File: config.mk
export PLATFORM = ihp-sg13g2
export DESIGN_NAME = branch_redirect_ctrl
export DESIGN_NICKNAME = d
export VERILOG_FILES = /design/src/rtl/bp_pkg.sv /design/src/rtl/bp_meta_pipe.sv /design/src/rtl/branch_redirect_ctrl.sv
export SDC_FILE = /design/constraint.sdc
export NUM_CORES = 1
export LEC_CHECK = 0
export ABC_AREA = 1
export CORE_ASPECT_RATIO = 1.1
export CORE_MARGIN = 18
export CORE_UTILIZATION = 45
export CTS_CLUSTER_DIAMETER = 200
export DETAILED_ROUTE_END_ITERATION = 12
export DONT_BUFFER_PORTS = 1
export RECOVER_POWER = 50
export SYNTH_ARGS = -nofsm -noshare
export SYNTH_HDL_FRONTEND = slang
export SYNTH_SLANG_ARGS = --single-unit
File: constraint.sdc
create_clock -name clk -period 1.61 [get_ports clk]
set_input_delay 0.0805 -clock clk [delete_from_list [all_inputs] [get_ports clk]]
set_output_delay 0.0805 -clock clk [all_outputs]
set_load 0.01 [all_outputs]
File: src/rtl/bp_pkg.sv
// bp_pkg: shared FSM states, prediction metadata and constants for branch_redirect_ctrl.
package bp_pkg;

    localparam int PC_W    = 20;
    localparam int PC_STEP = 4;

    typedef enum logic [1:0] {IDLE, REDIRECT, DRAIN} bp_state_e;

    typedef struct packed {
        logic            valid;
        logic            pred_taken;
        logic [PC_W-1:0] pred_target;
    } bp_meta_t;

endpackage

File: src/rtl/bp_meta_pipe.sv
// bp_meta_pipe: carries fetch-time predictions through D and EX, honouring stalls and flush.
module bp_meta_pipe
    import bp_pkg::*;
(
    input  logic     clk,
    input  logic     rst,
    input  bp_meta_t f_meta_i,
    input  logic     f_stall_i,
    input  logic     mem_stall_i,
    input  logic     flush_i,
    output bp_meta_t ex_meta_o
);

    bp_meta_t d_q, ex_q;

    // Flush beats advance; a front-end-only stall holds D and feeds a bubble into EX.
    always_ff @(posedge clk) begin
        if (rst || flush_i) begin
            d_q.valid  <= 1'b0;
            ex_q.valid <= 1'b0;
        end else if (!mem_stall_i) begin
            ex_q <= f_stall_i ? '0 : d_q;
            if (!f_stall_i) d_q <= f_meta_i;
        end
    end

    assign ex_meta_o = ex_q;

endmodule

File: src/rtl/branch_redirect_ctrl.sv
// branch_redirect_ctrl: mispredict detection, registered redirect/flush and BTB write gating.
// Optional statistics counters are built when BP_STATS_EN is defined.
module branch_redirect_ctrl
    import bp_pkg::*;
#(
    parameter int PC_BITS       = PC_W,
    parameter int REFILL_CYCLES = 2,
    parameter int CNT_W         = 32
) (
    input  logic               clk,
    input  logic               rst,
    input  logic               F_valid,
    input  logic [PC_BITS-1:0] F_pc,
    input  logic               F_BP_taken,
    input  logic [PC_BITS-1:0] F_BP_target_pc,
    input  logic               F_stall,
    input  logic               MEM_stall,
    input  logic               EX_brn,
    input  logic [PC_BITS-1:0] EX_pc,
    input  logic [PC_BITS-1:0] EX_alu_out,
    input  logic               EX_true_taken,
    output logic               BTB_upd_en,
    output logic               redirect_valid,
    output logic [PC_BITS-1:0] redirect_pc,
    output logic               flush,
    output logic               busy
`ifdef BP_STATS_EN
    ,
    output logic [CNT_W-1:0]   mispred_cnt,
    output logic [CNT_W-1:0]   branch_cnt
`endif
);

    localparam int RW = REFILL_CYCLES > 1 ? $clog2(REFILL_CYCLES) : 1;

    bp_state_e          state_q;
    logic [RW-1:0]      cnt_q;
    logic               redirect_valid_q, flush_q, busy_q;
    logic [PC_BITS-1:0] redirect_pc_q, redirect_pc_d;
    logic               chk, mispred_d;
    bp_meta_t           f_meta, ex_meta;

    bp_meta_pipe u_meta (
        .clk        (clk),
        .rst        (rst),
        .f_meta_i   (f_meta),
        .f_stall_i  (F_stall),
        .mem_stall_i(MEM_stall),
        .flush_i    (flush_q),
        .ex_meta_o  (ex_meta)
    );

    // Compare the carried prediction with the EX outcome; non-branches predicted taken are aliases.
    always_comb begin
        f_meta        = '{valid: F_valid, pred_taken: F_BP_taken, pred_target: PC_W'(F_BP_target_pc)};
        chk           = state_q == IDLE && ex_meta.valid && !MEM_stall;
        mispred_d     = chk && (EX_brn ? (ex_meta.pred_taken != EX_true_taken ||
                        (EX_true_taken && ex_meta.pred_target != PC_W'(EX_alu_out))) : ex_meta.pred_taken);
        redirect_pc_d = EX_brn && EX_true_taken ? EX_alu_out : EX_pc + PC_BITS'(PC_STEP);
        BTB_upd_en    = !rst && EX_brn && chk;
    end

    // Redirect sequencer: one-cycle redirect/flush, then a drain window ignoring EX.
    always_ff @(posedge clk) begin
        if (rst) begin
            state_q          <= IDLE;
            cnt_q            <= '0;
            redirect_valid_q <= 1'b0;
            redirect_pc_q    <= '0;
            flush_q          <= 1'b0;
            busy_q           <= 1'b0;
        end else begin
            case (state_q)
                IDLE: if (mispred_d) begin
                    state_q          <= REDIRECT;
                    redirect_valid_q <= 1'b1;
                    flush_q          <= 1'b1;
                    busy_q           <= 1'b1;
                    redirect_pc_q    <= redirect_pc_d;
                end
                REDIRECT: begin
                    redirect_valid_q <= 1'b0;
                    flush_q          <= 1'b0;
                    if (REFILL_CYCLES == 0) begin
                        state_q <= IDLE;
                        busy_q  <= 1'b0;
                    end else begin
                        state_q <= DRAIN;
                        cnt_q   <= RW'(REFILL_CYCLES - 1);
                    end
                end
                DRAIN: if (cnt_q == '0) begin
                    state_q <= IDLE;
                    busy_q  <= 1'b0;
                end else begin
                    cnt_q <= cnt_q - 1'b1;
                end
                default: state_q <= IDLE;
            endcase
        end
    end

    assign redirect_valid = redirect_valid_q;
    assign redirect_pc    = redirect_pc_q;
    assign flush          = flush_q;
    assign busy           = busy_q;

`ifdef BP_STATS_EN
    logic [CNT_W-1:0] mispred_cnt_q, branch_cnt_q;

    // Saturating counts of BTB writes and of redirects launched.
    always_ff @(posedge clk) begin
        if (rst) begin
            mispred_cnt_q <= '0;
            branch_cnt_q  <= '0;
        end else begin
            if (mispred_d && mispred_cnt_q != '1) mispred_cnt_q <= mispred_cnt_q + 1'b1;
            if (BTB_upd_en && branch_cnt_q != '1) branch_cnt_q <= branch_cnt_q + 1'b1;
        end
    end

    assign mispred_cnt = mispred_cnt_q;
    assign branch_cnt  = branch_cnt_q;
`endif

endmodule
==> run metrics, run 1 <==
outcome complete, but fails checks; violated checks fanout limit; Main synth FF type dfrbpq_1; sw frac approximately 17%; DRT iter0 DRCs 179; area grow syn2layout 36.7%; crit share post-route 98.0%; routed len/inst 23.0 um; post-synthesis sequential area ratio 54.9%; Fillers 686; worst hold endpoint redirect_pc[19]$_SDFFE_PP0P_; Comb power frac a little under a tenth; num ports 112; largest net degree at the start of global routing 17; reg2reg path depth 10; cell area after layout 8410 um2; # Taps 0; Worst IR Drop VDD ~5.2 mV; relative slew slack 91.6%; Rows 32; Final WS setup about 0.033 ns; RR Endpoint redirect_pc[11]$_SDFFE_PP0P_; die area about 23,000 um2; Hold Path Depth 4; DP Worst Slack 0.0600 ns; worst slew pin tran 0.211 ns; Port Buf Inserts 0; count leader, synth dfrbpq_1; Synth Warn # 1; initial antenna violation count 0; Initial Util 45.9%; Final Util 62.7%; DRC errors left 0; worst hold start EX_pc[18]; cell taking the most area after synthesis dfrbpq_1; placed cell areas 6750 um2; sequential share of power 60.9%; clock power share a little under a third; # nets final approximately 670; Tot GR Track Use 8.08%; Placed Cells 483; total grt overflow 0; vias 3,171; post-synthesis cell area 6150 um2; Worst Path Max Fanout 3; Leakage 370 nW; clk buf depth 2; antenna diode count 0; Reg clk slew, reported paths 0.03 ns; multi-input logic area between 2000 and 2500 um2; worst min-delay path category primary input to flop; clk sinks 69; Num CTS Buffers 17; Seq cells post-synth 69; Final ANT Viol Nets 0; Worst Setup End Kind flop; post-synth cell types 25; Reg-to-Reg Start u_meta.ex_meta_o[12]$_SDFFCE_PP0P_; internal cell power 0.00346 W; Setup TNS Final 0 ns; R2R Setup Slk 0.08 ns; critical path class primary input to flop; Commonest cells post-synth dfrbpq_1 (69), a21oi_1 (63), inv_1 (57); Setup-failing EPs final 0; CTS H-tree lvls 4; total wire length 13,600 um; Tmin final 1.58 ns; die height 159 um; die width 147 um; vias per cell 5.37; Core Box Area about 13,000 um2; vias in the first global route ~3,200; PD cells 498 nW/um2; CP Launch Type primary input; clock latency on the worst-skew pair 0.34 ns; max-fanout violation count 1; switching pwr 0.000720 W; TritonRoute pass-1 iters 4; Placer Congestion between 0.4 and 0.5; CP arrival 1.79 ns; Yosys top cell area share 54.9%; area occupied by registers 3380 um2; Mean Syn Cell Area 15.3 um2; Layout Skew 0.00452 ns; CTS tree done; max-cap violations 0; CP required 1.82 ns; first-pass GRT wire length approximately 21,000 um; Cells after Synth 402; Fin. Hold Viols 0; Peak Freq about 0.63 GHz; Post-Layout Cell Count 590; Max Slew Vio Count 0; Synth area leaders dfrbpq_1 (55%), a21oi_1 (9.3%), o21ai_1 (6.2%), inv_1 (5.0%), nand2_1 (5.0%); estimated wirelength of the detail-placed design 9780 um; share of layout cells above drive strength 1 ~5%; CTS root buf buf_4
[how the worst max path moves through the flow]
stage                                  startpoint                            to  slack [ns]  cells past startpoint
5_1_grt                                  EX_pc[3]  redirect_pc[13]$_SDFFE_PP0P_       -0.02                     10
2_1_floorplan                            EX_pc[4]  redirect_pc[18]$_SDFFE_PP0P_        0.12                     10
3_5_place_dp   u_meta.ex_meta_o[20]$_SDFFCE_PP0P_   redirect_pc[3]$_SDFFE_PP0P_        0.06                     10
6_report                                 EX_pc[3]  redirect_pc[13]$_SDFFE_PP0P_        0.03                     10
4_1_cts        u_meta.ex_meta_o[20]$_SDFFCE_PP0P_   redirect_pc[3]$_SDFFE_PP0P_        0.05                     10
3_3_place_gp                             EX_pc[4]  redirect_pc[18]$_SDFFE_PP0P_        0.11                     10
[sequential cells by signal, indices dropped and copies added (netlist names)]
register,cells
state_q,2
u_meta.ex_meta_o,22
cnt_q,1
u_meta.d_q,22
flush,1
busy,1
redirect_pc,20
[cell families after synthesis]
| family | Yosys count | share of synthesized area (%) |
|---|---|---|
| AO/OA/AOI/OAI | 117 | 17.7 |
| XOR/XNOR | 11 | 2.60 |
| buffers and inverters | 76 | 7.43 |
| flip-flops | 69 | 54.9 |
| other | 1 | 0.118 |
| AND/OR/NAND/NOR | 128 | 17.3 |
[power by group through the flow]
stage                     clock network, W  registers (W)  logic [W]
after floorplan                          0        0.00256   0.000200
after global placement                   0        0.00257   0.000242
after detailed placement                 0        0.00257   0.000254
after CTS                          0.00128        0.00255   0.000374
after global routing               0.00136        0.00256   0.000428
final                              0.00126        0.00255   0.000379
[timing repair]
action,in CTS,in global routing
hold buffers,70,0
setup endpoints to repair,0,19
endpoints found under the hold margin,48,0
setup buffers,0,9
resized for setup,0,5
[critical path: stages]
cell           delay (ns)
nand3_1              0.10
nor3_2               0.14
nand4_1              0.21
nor3_2               0.17
nand2_2              0.09
nand2b_1             0.06
dlygate4sd3_1        0.38
nand3_1              0.07
dlygate4sd3_1        0.41
a21oi_1              0.07
[final cells by class]
| cell class | count | share of cell area (%) |
|---|---|---|
| repair buffers | 110 | 17.0 |
| clock inverters | 11 | 0.712 |
| clock buffers | 17 | 4.66 |
| flip-flops and latches | 69 | 40.2 |
| inverters | 58 | 3.78 |
| tie cells | 69 | 5.96 |
| multi-input cells | 256 | 27.7 |
[per-stage QoR]
stage | total power [W] | hold slack (ns)
3_5_place_dp | 0.00283 | 0.140
4_1_cts | 0.00421 | 0.0200
3_3_place_gp | 0.00281 | 0.140
2_1_floorplan | 0.00276 | 0.188
5_1_grt | 0.00434 | 0.0256
6_report | 0.00418 | 0.000901
[layer usage]
layer	vias to the layer above	GRT usage [%]	routed length, um
Metal5	-	0	27
Metal3	115	11.5	5400
Metal1	1677	-	-
Metal4	3	0.966	900
Metal2	1376	21.0	7260
[cell usage in the layout (no fill, tap or decap), drive strengths merged]
| cell type | instances |
|---|---|
| a21oi | 63 |
| nand3b | 2 |
| xnor2 | 6 |
| dlygate4sd3 | 69 |
| nor2b | 4 |
| a221oi | 1 |
| nand3 | 11 |
| buf | 58 |
| or2 | 1 |
| o21ai | 42 |
| nand2 | 43 |
| dfrbpq | 69 |
| xor2 | 5 |
| tiehi | 69 |
| nand4 | 8 |
| nor3 | 10 |
| nand2b | 6 |
| a22oi | 11 |
| nor2 | 41 |
| inv | 69 |
| nor4 | 2 |
(Power assumes the default switching activity.)
==> run 2: changes to the inputs <==
clock period = 1.7 ns   (was 1.61 ns; I/O delays follow)
==> run 2 against run 1 <==
  * The run still ends with fanout limit unresolved
  * Clock power decreased by 6%
  * Non-clock buffer count decreased by 9
  * Sequential power decreased by 5%
  * Critical endpoint unchanged
==> run metrics, run 2 (synthesis results as in run 1) <==
PD cells 476 nW/um2 (was 498 nW/um2); Worst Setup End Kind flop (unchanged); CTS root buf buf_4 (unchanged); largest net degree at the start of global routing 17 (unchanged); Final WS setup 0.177 ns (was 0.0326 ns); worst min-delay path category primary input to flop (unchanged); crit-path max cell delay 0.39 ns (was 0.41 ns); TritonRoute pass-1 iters 4 (unchanged); Reg clk slew, reported paths 0.03 ns (about the same); # Taps 0 (unchanged); relative slew slack 90.2% (was 91.6%); CTS tree done (unchanged); CTS H-tree lvls 4 (unchanged); Worst Path Max Fanout 4 (was 3); RSZ-0062 raised after global routing false; Critical Path, Cell by Cell dlygate4sd3_1 -> inv_1 -> nor3_2 -> nand2_1 -> nand2b_1 -> dlygate4sd3_1 -> nand3_1 -> dlygate4sd3_1 -> a21oi_1 (was nand3_1 -> nor3_2 -> nand4_1 -> nor3_2 -> nand2_2 -> nand2b_1 -> dlygate4sd3_1 -> nand3_1 -> dlygate4sd3_1 -> a21oi_1); initial antenna violation count 0 (unchanged); Peak Freq between 0.6 and 0.7 GHz; max-fanout violation count 1 (unchanged); first-pass GRT wire length 20,700 um (was 21,000 um); Rows 32 (unchanged); CP required 1.91 ns (was 1.82 ns); # nets final 660 (was 669); CP most frequent cell dlygate4sd3_1; setup bufs post-CTS 0 (unchanged); total wire length 13,200 um (was 13,600 um); routed len/inst 22.6 um (was 23.0 um); Max Slew Vio Count 0 (unchanged); share of layout cells above drive strength 1 4.13% (was 5.08%); area grow syn2layout 35.2% (was 36.7%); CP arrival 1.73 ns (was 1.79 ns); num ports 112 (unchanged); CP Launch Type primary input (unchanged); die area 23,400 um2 (unchanged); Core Box Area 13,400 um2 (unchanged); Setup TNS Final 0 ns (unchanged); Port Buf Inserts 0 (unchanged); Critical-path top delay cell dlygate4sd3_1 (unchanged); Placer Congestion 0.473 (was 0.476); antenna diode count 0 (unchanged); clock latency on the worst-skew pair 0.34 ns (about the same); Num CTS Buffers 17 (unchanged); max-cap violations 0 (unchanged); Layout Skew 0.00321 ns (was 0.00452 ns); Worst IR Drop VDD 6.33 mV (was 5.19 mV); die width 147 um (unchanged); vias 3,107 (was 3,171); die height 159 um (unchanged); outcome complete, but fails checks (unchanged); violated checks fanout limit (unchanged); clk buf depth 2 (unchanged); vias in the first global route 3,198 (was 3,196); DRT iter0 DRCs 134 (was 179); crit share post-route 89.6%; Initial Util 45.9% (unchanged); commonest cells after routing, fill and taps aside dfrbpq_1 (69), tiehi (69), dlygate4sd3_1 (69) (unchanged); Leakage 369 nW (was 370 nW); critical path class primary input to flop (unchanged); placed cell areas 6740 um2 (was 6750 um2); worst slew pin tran 0.246 ns (was 0.211 ns); estimated wirelength of the detail-placed design 9650 um (was 9780 um); clk sinks 69 (unchanged); Final ANT Viol Nets 0 (unchanged); Tmin final ~1.5 ns; Fin. Hold Viols 0 (unchanged); Tot GR Track Use 7.93% (was 8.08%); DP Worst Slack 0.0770 ns (was 0.0600 ns); vias per cell 5.35 (was 5.37); cell area after layout 8320 um2 (was 8410 um2); R2R Setup Slk 0.18 ns (was 0.08 ns); Setup-failing EPs final 0 (unchanged); Fillers 708 (was 686); DRC errors left 0 (unchanged); total grt overflow 0 (unchanged)
==> run 2: worst paths after layout <==
kind	to	depth (start not counted)	from
hold / removal	redirect_pc[15]$_SDFFE_PP0P_	4	EX_pc[12]
setup / recovery	redirect_pc[13]$_SDFFE_PP0P_	9	EX_pc[10]
setup reg to reg	redirect_pc[4]$_SDFFE_PP0P_	10	u_meta.ex_meta_o[20]$_SDFFCE_PP0P_
hold reg to reg	u_meta.d_q[13]$_DFFE_PP_	2	u_meta.d_q[13]$_DFFE_PP_
==> run 2: cell type report <==
cell class / instances / area [um2] / share of cell area (%)
tie: 69 / 501 / 6.02
inverter: 58 / 318 / 3.82
multi-input combinational: 256 / 2310 / 27.7
clock inverter: 11 / 59.9 / 0.720
timing repair buffer: 101 / 1360 / 16.4
sequential: 69 / 3380 / 40.6
clock buffer: 17 / 392 / 4.71
==> run 2: repair_timing <==
| action | 4_1_cts | 5_1_grt |
|---|---|---|
| hold endpoints to repair | 48 | 1 |
| hold buffers | 68 | 1 |
| gates resized for setup | 0 | 0 |
==> run 2: per-stage QoR <==
step | hold WS [ns] | util [%] | total power, W | instances
2_1_floorplan | 0.192 | - | 0.00261 | 470
3_3_place_gp | 0.145 | 50.3 | 0.00266 | 483
3_5_place_dp | 0.144 | 50.3 | 0.00268 | 483
4_1_cts | 0.00269 | 61.9 | 0.00398 | 579
5_1_grt | 0.0101 | 62.0 | 0.00412 | 581
6_report | 0.0191 | 62.0 | 0.00396 | 581
==> run 2: per-layer routing <==
| metal | GRT usage [%] | vias to the layer above | routed length, um |
|---|---|---|---|
| Metal5 | 0 | - | 2 |
| Metal4 | 0.541 | 2 | 633 |
| Metal3 | 11.3 | 95 | 5480 |
| Metal2 | 21.0 | 1347 | 7040 |
| Metal1 | - | 1663 | - |
==> run 2: worst max-delay path, delay by kind of cell <==
kind            cells  cell delay, ns
compound gates      1            0.07
buf+inv             4            1.18
simple gates        4            0.40
==> run 2: report_power, final <==
part,internal (W),total [W],switching [W]
Combinational,0.000185,0.000356,0.000171
Sequential,0.00237,0.00241,0.0000473
Clock,0.000728,0.00119,0.000460
